==> config.mk <==
export PLATFORM = ihp-sg13g2
export DESIGN_NAME = weight_loader_1x1
export DESIGN_NICKNAME = d
export VERILOG_FILES = /design/src/rtl/weight_pkg.sv /design/src/rtl/weight_loader_1x1.sv
export SDC_FILE = /design/constraint.sdc
export NUM_CORES = 1
export LEC_CHECK = 0
export BUFFER_PORTS_ARGS = -buffer_cell sg13g2_buf_4
export CORE_MARGIN = 22
export CORE_UTILIZATION = 40
export DETAILED_ROUTE_END_ITERATION = 10
export PLACE_DENSITY = 0.67
export SLEW_MARGIN = 20
export SYNTH_ARGS = -nofsm -noshare
export SYNTH_HDL_FRONTEND = slang
export SYNTH_SLANG_ARGS = --single-unit
==> constraint.sdc <==
create_clock -name clk -period 1.3 [get_ports clk]
set_clock_uncertainty 0.1 [all_clocks]
set_input_delay 0.195 -clock clk [delete_from_list [all_inputs] [get_ports clk]]
set_output_delay 0.195 -clock clk [all_outputs]
set_load 0.02 [all_outputs]
==> src/rtl/weight_pkg.sv <==
// weight_pkg: loader state encoding and checksum width shared by the weight-load path.
package weight_pkg;
  typedef enum logic [1:0] {IDLE, LOAD, DONE} state_e;
  localparam int CSUM_W = 16;
endpackage

==> src/rtl/weight_loader_1x1.sv <==
// weight_loader_1x1: streams DEPTH weight elements into a flat RAM, one registered write per accepted element.
// Define WEIGHT_LOADER_CHECKSUM_EN to build the running 16-bit checksum; otherwise checksum is tied to 0.
module weight_loader_1x1
  import weight_pkg::*;
#(
  parameter int DATA_WIDTH = 8,
  parameter int IN_CHANNELS = 3,
  parameter int OUT_CHANNELS = 5,
  parameter int DEPTH = IN_CHANNELS * OUT_CHANNELS,
  localparam int AW = $clog2(DEPTH),
  localparam int IW = IN_CHANNELS > 1 ? $clog2(IN_CHANNELS) : 1
) (
  input  logic                  clk,
  input  logic                  rst_n,
  input  logic                  start,
  input  logic [DATA_WIDTH-1:0] s_data,
  input  logic                  s_valid,
  output logic                  s_ready,
  output logic [DATA_WIDTH-1:0] wr_data,
  output logic [AW-1:0]         wr_addr,
  output logic                  wr_en,
  output logic                  busy,
  output logic                  row_done,
  output logic                  done,
  output logic [CSUM_W-1:0]     checksum
);
  state_e state_q, state_d;
  logic [AW-1:0] cnt_q, cnt_d, wr_addr_q, wr_addr_d;
  logic [IW-1:0] ic_q, ic_d;
  logic [DATA_WIDTH-1:0] wr_data_q, wr_data_d;
  logic wr_en_q, wr_en_d, row_done_q, row_done_d, done_q, done_d;
  logic kick, acc, last, row_end;
  always_comb begin
    kick = state_q == IDLE && start;
    acc = state_q == LOAD && s_valid;
    last = cnt_q == AW'(DEPTH - 1);
    row_end = ic_q == IW'(IN_CHANNELS - 1);
    state_d = state_q == IDLE ? (start ? LOAD : IDLE) :
              state_q == LOAD ? (acc && last ? DONE : LOAD) : IDLE;
    cnt_d = kick ? '0 : acc ? cnt_q + AW'(1) : cnt_q;
    ic_d = kick || (acc && row_end) ? '0 : acc ? ic_q + IW'(1) : ic_q;
    wr_en_d = acc;
    wr_data_d = acc ? s_data : wr_data_q;
    wr_addr_d = acc ? cnt_q : wr_addr_q;
    row_done_d = acc && row_end;
    done_d = acc && last;
  end
  always_ff @(posedge clk) begin
    if (!rst_n) begin
      state_q <= IDLE;
      cnt_q <= '0;
      ic_q <= '0;
      wr_en_q <= 1'b0;
      wr_data_q <= '0;
      wr_addr_q <= '0;
      row_done_q <= 1'b0;
      done_q <= 1'b0;
    end else begin
      state_q <= state_d;
      cnt_q <= cnt_d;
      ic_q <= ic_d;
      wr_en_q <= wr_en_d;
      wr_data_q <= wr_data_d;
      wr_addr_q <= wr_addr_d;
      row_done_q <= row_done_d;
      done_q <= done_d;
    end
  end
`ifdef WEIGHT_LOADER_CHECKSUM_EN
  logic [CSUM_W-1:0] checksum_q, checksum_d;
  always_comb checksum_d = kick ? '0 : acc ? checksum_q + CSUM_W'(s_data) : checksum_q;
  always_ff @(posedge clk) begin
    if (!rst_n) checksum_q <= '0;
    else checksum_q <= checksum_d;
  end
  assign checksum = checksum_q;
`else
  assign checksum = '0;
`endif
  assign s_ready = state_q == LOAD;
  assign busy = state_q == LOAD || state_q == DONE;
  assign wr_en = wr_en_q;
  assign wr_data = wr_data_q;
  assign wr_addr = wr_addr_q;
  assign row_done = row_done_q;
  assign done = done_q;
endmodule

==> flow_summary_export.csv, run 1 <==
group,metric,value,unit
global_routing,grt_pass1_wl,6350,um
detailed_routing,final_antenna_net_count,0,
placed_design,port-buffer-count,28,
yosys,avgSynthCellArea,16.4,um^2
pwr,vdd_drop_max,3520,uV
die,taps,0,
timing,relSlewSlack,0.879,
yosys,ys_types,26,
detailed_routing,drc_errors,0,
critical_path,critPathArrivalTime,1100,ps
detailed_routing,wl_per_cell,21.5,um
timing,worstMarginPinSlew,303,ps
detailed_routing,dr.first_iter.drc_count,53,
timing,rsz0062_at_grt,"no",
critical_path,crit_type,"flop to flop",
clock_network,htreeDepth,2,
yosys,synth_top_cell_area_share,0.554,
pwr,p_per_area,520,mW/mm^2
layout,final_util,0.557,
timing,holdWs,72.1,ps
die,fp.dieW,115,um
yosys,yosys_warnings,1,
yosys,ys_top_cells_by_area,"dfrbpq_1 55%, a21oi_1 8.5%, buf_1 6.4%, nand2_1 6.4%, nand3_1 4.5%",
pwr,leakage,147,nW
global_routing,grt_max_degree,9,
clock_network,clk_latency,190,ps
die,dieArea,0.0133,mm^2
layout,num-nets-final,194,
global_routing,globalRouteOverflowTotal,0,
global_routing,grtUsageTotal,0.0441,
global_routing,first_global_vias,968,
layout,fin_area,0.00269,mm^2
die,num_rows,18,
layout,diodes,0,
clock_network,cts_setup_buffers,0,
clock_network,clock-sinks,23,
yosys,synthCells,124,
placed_design,dp_hpwl,3220,um
clock_network,cts_tree,"done",
critical_path,start_kind,"flop",
critical_path,end_kind,"flop",
layout,drive_above_1_share,0.204,
timing,fmax,0.882,GHz
yosys,synthesis.area,0.00203,mm^2
placed_design,gp_congestion,0.558,
detailed_routing,dr.pass1.iters,4,
yosys,ys_ff_latch,23,
critical_path,worstPathRequired,1270,ps
placed_design,placed_area,0.00261,mm^2
placed_design,pre_cts_slack,144,ps
timing,setup_slack,167,ps
worst_hold_path,hp-class,"input port to flop",
clock_network,postCtsResizedCells,0,
timing,finalCritPeriodShare,0.872,
clock_network,cts_root_buffer,"buf_4",
clock_network,cts_buffers,5,
die,die_y,115,um
timing,timing.setup.tns,0,ps
detailed_routing,vias_per_cell,4.98,
clock_network,clkTransAtPathRegs,40,ps
timing,slew_violations,0,
die,initial_utilization,0.420,
timing,finalHoldViolCount,0,
clock_network,cts_hold_buf,0,
global_routing,antenna_found_initial,0,
yosys,synth_top_cell_by_area,"dfrbpq_1",
yosys,ys_seq_area_frac,0.554,
detailed_routing,vias,901,
timing,period_needed,1130,ps
timing,drv_fanout,0,
layout,syn_to_final_growth,32.5,%
run,cap_violations,0,
outcome,status,"finished clean",
critical_path,worst-path-max-fanout,7,
detailed_routing,drt_wl_total,3900,um
timing,setup_viol,0,
clock_network,cts_buffer_depth,2,
die,design.core.area,0.00483,mm^2
die,pin_count,45,
## cell usage in the layout (no fill, tap or decap), types with 4 or more instances in the layout
cell type and instances:
nand2_1 18, a21oi_1 19, buf_4 33, buf_1 6, tiehi 23, nand3_1 10, dfrbpq_1 23, nor2_1 4
inv_1 5, tielo 16
## power by group
part / internal [mW] / switching [mW]
clock: 0.144 / 0.150
sequential: 0.975 / 0.00723
combinational: 0.0495 / 0.0762
total: 1.17 / 0.233
## cells in the mapped netlist
| cell | count |
|---|---|
| a21o_1 | 1 |
| a21oi_1 | 19 |
| and2_1 | 2 |
| buf_1 | 18 |
| buf_2 | 1 |
| buf_4 | 3 |
| dfrbpq_1 | 23 |
| inv_1 | 4 |
| mux2_1 | 2 |
| nand2_1 | 18 |
| nand2b_1 | 2 |
| nand3_1 | 10 |
| nand3b_1 | 1 |
| nand4_1 | 2 |
| nor2_1 | 4 |
| nor2b_2 | 1 |
| nor3_1 | 2 |
| nor4_1 | 2 |
| nor4_2 | 1 |
| o21ai_1 | 1 |
| or2_1 | 2 |
| or3_1 | 1 |
| tiehi | 1 |
| tielo | 1 |
| xnor2_1 | 1 |
| xor2_1 | 1 |
## final cells by class
cell class                 count  area [um^2]
sequential                    23         1130
inverter                       4         21.8
timing repair buffer          36          497
clock inverter                 1         5.44
multi-input combinational     73          686
tie                           39          283
fill                         277         2140
clock buffer                   5         72.6
## critical path: stages, from the launching register on
cell and delay [ps]:
dfrbpq_1 240, nand3b_1 300, buf_8 170, or3_1 140, a21oi_1 70
## registers in the layout (all words and copies together), names as in the netlist
register	count
cnt_q	4
done	1
ic_q	2
row_done	1
state_q	2
wr_addr	4
wr_data	8
wr_en	1
## cell families after synthesis
kind of cell	after synthesis	share of synthesized area
flip-flops	23	0.554
AND/OR/NAND/NOR	48	0.210
multiplexers	2	0.0179
XOR/XNOR	2	0.0143
AO/OA/AOI/OAI	21	0.0955
buffers and inverters	26	0.101
other	2	0.00714
## per-layer routing
metal	wire, um	GRT usage
Metal5	0	0
Metal4	23	0
Metal2	2080	0.115
Metal3	1800	0.0677
## through the flow
step | power (mW) | cells
2_1_floorplan | 1.07 | 161
3_3_place_gp | 1.12 | 175
3_5_place_dp | 1.12 | 175
4_1_cts | 1.41 | 181
5_1_grt | 1.45 | 181
6_report | 1.40 | 181
## worst paths after layout
path,start,to,slack [ps],depth (start not counted)
hold / removal,s_data[6],wr_data[6],70,3
setup / recovery,state_q[0],ic_q[0],170,4
setup reg to reg,state_q[0],ic_q[0],170,4
hold reg to reg,wr_addr[3],wr_addr[3],200,2
No activity file was read; power rests on OpenSTA's default activity.
==> run 2, diff against run 1 <==
- BUFFER_PORTS_ARGS: -buffer_cell sg13g2_buf_4 -> -buffer_cell sg13g2_buf_2
==> run 2 against run 1 <==
Compared with the run above:
- clock power grew 2%
- largest power group unchanged
- hold slack lost 2.0 ps
- final area shrank 5.4%
- critical path depth grew 1
- count of clock-buffer cells in the layout is the same
- sequential share of layout area grew 2.4 points
- combinational power shrank 10%
- first-iteration DRC count grew 62%
- non-clock buffer count grew 5
==> flow_summary_export.csv, run 2 (synthesized netlist as in run 1, its figures left out) <==
group,metric,value,unit
layout,fillerInstances,290,
timing,period_needed,1210,ps
placed_design,dp_hpwl,3450,um
layout,layout_commonest_cell,"buf_2",
die,pin_count,45,
critical_path,path_cells,"nand3b_1, buf_2, buf_1, nand2_1, a21oi_1",
global_routing,grtUsageTotal,0.0455,
layout,syn_to_final_growth,25.4,%
critical_path,start_kind,"flop",
clock_network,cts_buffers,5,
critical_path,worst-path-max-fanout,8,
timing,relSlewSlack,0.895,
placed_design,port-buffer-count,28,
timing,finalHoldViolCount,0,
timing,finalCritPeriodShare,0.931,
detailed_routing,wl_per_cell,22.5,um
layout,fin_area,0.00255,mm^2
layout,drive_above_1_share,0.199,
detailed_routing,metal2Wirelength,2130,um
timing,fmax,0.826,GHz
detailed_routing,dr.first_iter.drc_count,86,
placed_design,gp_congestion,0.558,
clock_network,clkTransAtPathRegs,50,ps
placed_design,place_inst,175,
layout,num-nets-final,199,
timing,worstMarginPinSlew,262,ps
global_routing,grt_max_degree,9,
critical_path,worst_path_largest_cell_delay,270,ps
detailed_routing,dr.pass1.iters,4,
clock_network,cts_tree,"done",
critical_path,crit_type,"flop to flop",
layout,diodes,0,
pwr,p_per_area,547,mW/mm^2
die,die_y,115,um
worst_hold_path,hp-class,"input port to flop",
detailed_routing,final_antenna_net_count,0,
detailed_routing,drc_errors,0,
clock_network,clk_latency,190,ps
die,taps,0,
global_routing,grt_pass1_wl,6470,um
layout,layout_common_cells,"30 x buf_2, 23 x dfrbpq_1, 23 x tiehi",
die,fp.dieW,115,um
layout,largest_reg_flops,8,
timing,holdWs,70.1,ps
detailed_routing,metal4WireLength,171,um
detailed_routing,routed.top_layer,"Metal4",
clock_network,cts_buffer_depth,2,
timing,drv_fanout,0,
timing,timing.setup.tns,0,ps
detailed_routing,drt_wl_total,4180,um
detailed_routing,vias,943,
pwr,leakage,150,nW
placed_design,pre_cts_slack,78.3,ps
critical_path,critPathArrivalTime,1180,ps
run,cap_violations,0,
clock_network,cts_root_buffer,"buf_4",
global_routing,globalRouteOverflowTotal,0,
die,initial_utilization,0.420,
clock_network,clock-sinks,23,
clock_network,htreeDepth,2,
die,design.core.area,0.00483,mm^2
timing,slew_violations,0,
timing,setup_viol,0,
die,num_rows,18,
detailed_routing,vias_per_cell,5.07,
timing,rsz0062_at_grt,"no",
die,dieArea,0.0133,mm^2
pwr,vdd_drop_max,5650,uV
layout,fin_cells,186,
timing,setup_slack,89.2,ps
detailed_routing,wl_metal3,1880,um
placed_design,placed_area,0.00243,mm^2
critical_path,end_kind,"flop",
outcome,status,"finished clean",
global_routing,first_global_vias,961,
critical_path,worstPathRequired,1260,ps
critical_path,cpMaxStageDelayCell,"nand3b_1",
global_routing,antenna_found_initial,0,
[run 2: final timing paths]
path	from	end	slack [ps]	cells past startpoint
worst max-delay path	state_q[0]	wr_data[4]	90	5
worst min-delay path	s_data[7]	wr_data[7]	70	3
worst max register to register	state_q[0]	wr_data[4]	90	5
worst min register to register	wr_addr[2]	wr_addr[2]	200	2
[run 2: layout make-up]
type / instances / area (um^2) / share of cell area
Clock buffer: 5 / 72.6 / 0.0285
Inverter: 4 / 21.8 / 0.00855
Sequential cell: 23 / 1130 / 0.442
Timing Repair Buffer: 41 / 352 / 0.138
Clock inverter: 1 / 5.44 / 0.00214
Multi-Input combinational cell: 73 / 686 / 0.269
Tie cell: 39 / 283 / 0.111
[run 2: per-layer routing]
layer	vias up	GRT usage
Metal1	503	-
Metal3	25	0.0698
Metal4	0	0
Metal2	415	0.119
Metal5	-	0
[run 2: worst max-delay path: cells and delay by family (launching register included)]
kind	cells	cell delay [ps]
AOI/OAI and AO/OA	1	90
DFF	1	230
buffers and inverters	2	310
and+or+nand+nor	2	350
[run 2: power by group]
| part | switching [mW] | internal, mW | total (mW) |
|---|---|---|---|
| registers | 0.00673 | 0.974 | 0.981 |
| logic | 0.0780 | 0.0349 | 0.113 |
| clock network | 0.155 | 0.144 | 0.299 |
| total | 0.239 | 1.15 | 1.39 |
[run 2: repair_timing]
| action | 4_1_cts | 5_1_grt |
|---|---|---|
| resized for setup | 0 | 1 |
| setup buffers | 0 | 5 |
| endpoints found under the setup margin | 0 | 1 |
| hold buffers | 0 | 0 |
[run 2: stage by stage]
step / utilization / power, mW
final: 0.527 / 1.39
after CTS: 0.519 / 1.40
after global routing: 0.527 / 1.44
after detailed placement: 0.503 / 1.10
after floorplan: - / 1.07
after global placement: 0.503 / 1.10
==> run 3, diff against run 2 <==
- CELL_PAD_IN_SITES_DETAIL_PLACEMENT: not set -> 1
- CELL_PAD_IN_SITES_GLOBAL_PLACEMENT: not set -> 1
- CORE_UTILIZATION: 40 -> 38
- PLACE_DENSITY: 0.67 -> not set
- PLACE_DENSITY_LB_ADDON: not set -> 0.1
==> run 3 against run 2 <==
Compared with the run above:
- largest power group unchanged
- critical endpoint is now s_ready
- global-route usage shrank 0.051 points
- largest cell class unchanged
- sequential power is essentially flat
- highest routed layer unchanged
- combinational power shrank 4%
- non-clock buffer count shrank 4
==> flow_summary_export.csv, run 3 (synthesized netlist as in run 1, its figures left out) <==
group,metric,value,unit
clock_network,clk_latency,190,ps
detailed_routing,drc_errors,0,
detailed_routing,final_antenna_net_count,0,
pwr,p_per_area,551,mW/mm^2
critical_path,start_kind,"flop",
timing,drv_fanout,0,
pwr,p_comb_frac,0.079,
global_routing,grt_pass1_wl,6570,um
pwr,seq_power_share,0.706,
global_routing,grt_max_degree,9,
pwr,swShare,0.171,
pwr,p_switching,0.237,mW
critical_path,crit_type,"flop to primary output",
critical_path,worstPathRequired,1000,ps
clock_network,clock-sinks,23,
detailed_routing,vias_per_cell,4.80,
clock_network,cts_buffer_depth,2,
critical_path,critPathArrivalTime,910,ps
clock_network,cts_tree,"done",
clock_network,postCtsResizedCells,0,
timing,setup_viol,0,
critical_path,end_kind,"primary output",
layout,fillerInstances,385,
pwr,intPower,1.15,mW
layout,num-nets-final,195,
clock_network,cts_hold_buf,0,
die,fp.dieW,117,um
placed_design,port-buffer-count,28,
detailed_routing,dr.pass1.iters,4,
clock_network,cts_setup_buffers,0,
timing,worstMarginPinSlew,198,ps
timing,rsz0062_at_grt,"no",
die,num_rows,19,
detailed_routing,dr.first_iter.drc_count,37,
timing,period_needed,1200,ps
timing,relSlewSlack,0.921,
die,pin_count,45,
layout,drive_above_1_share,0.203,
layout,diodes,0,
layout,layout_common_cells,"30 x buf_2, 23 x dfrbpq_1, 23 x tiehi",
die,taps,0,
global_routing,first_global_vias,966,
die,dieArea,0.0137,mm^2
pwr,leakage,161,nW
layout,largest_reg_flops,8,
clock_network,cts_root_buffer,"buf_4",
layout,syn_to_final_growth,23.9,%
die,die_y,117,um
detailed_routing,wl_per_cell,22.9,um
clock_network,htreeDepth,2,
layout,layout_commonest_cell,"buf_2",
die,initial_utilization,0.388,
timing,timing.setup.tns,0,ps
pwr,clkPwrFrac,0.215,
detailed_routing,vias,873,
timing,holdWs,76.6,ps
timing,finalCritPeriodShare,0.926,
global_routing,globalRouteOverflowTotal,0,
detailed_routing,drt_wl_total,4160,um
pwr,vdd_drop_max,2100,uV
placed_design,dp_hpwl,3470,um
global_routing,grtUsageTotal,0.0450,
outcome,status,"finished clean",
timing,slew_violations,0,
clock_network,cts_buffers,5,
clock_network,clkTransAtPathRegs,50,ps
die,design.core.area,0.00524,mm^2
critical_path,worst-path-max-fanout,8,
timing,finalHoldViolCount,0,
placed_design,gp_congestion,0.516,
worst_hold_path,hp-class,"input port to flop",
global_routing,antenna_found_initial,0,
run,cap_violations,0,
timing,fmax,0.830,GHz
==> run 3: changes by cell type in the layout (fill, tap and decap cells not counted), sizes merged <==
cell	change
buf	-4
==> run 3: per-stage QoR <==
stage           util  setup WS, ps  cells  instance area [um^2]  power (mW)
6_report       0.481          95.9    182                  2520        1.39
5_1_grt        0.481          7.67    182                  2520        1.44
4_1_cts        0.480          19.4    182                  2520        1.40
3_5_place_dp   0.465           129    176                  2440        1.10
3_3_place_gp   0.465           206    176                  2440        1.10
2_1_floorplan      -           395    161                  2300        1.07
==> run 3: worst paths after layout <==
path | startpoint | end | slack (ps) | cells past startpoint
max | state_q[0] | s_ready | 100 | 3
min | s_data[0] | wr_data[0] | 80 | 3
max reg2reg | state_q[1] | wr_addr[1] | 180 | 5
min reg2reg | wr_data[0] | wr_data[0] | 200 | 2
==> run 3: metal layers <==
metal | up-vias | routed length (um) | GRT usage
Metal5 | - | 0 | 0
Metal4 | 0 | 55 | 0
Metal3 | 6 | 1800 | 0.0700
Metal2 | 372 | 2310 | 0.116
Metal1 | 495 | - | -
==> run 3: worst max-delay path, stage by stage, from the launching register on <==
cell and delay [ps]:
dfrbpq_1 240, nor2b_2 200, buf_2 160, buf_2 120
==> run 3: cell type report <==
type                            instances  area (um^2)  area share
Clock buffer                            5         72.6      0.0288
Sequential cell                        23         1130       0.447
Multi-Input combinational cell         73          686       0.272
Inverter                                4         21.8     0.00865
Tie cell                               39          283       0.112
Clock inverter                          1         5.44     0.00216
Timing Repair Buffer                   37          323       0.128
==> run 3: power by group through the flow <==
stage | combinational (mW) | sequential [mW] | clock, mW
6_report | 0.109 | 0.981 | 0.298
5_1_grt | 0.124 | 0.981 | 0.338
4_1_cts | 0.107 | 0.980 | 0.312
3_5_place_dp | 0.106 | 0.993 | 0
3_3_place_gp | 0.104 | 0.993 | 0
2_1_floorplan | 0.0745 | 0.998 | 0
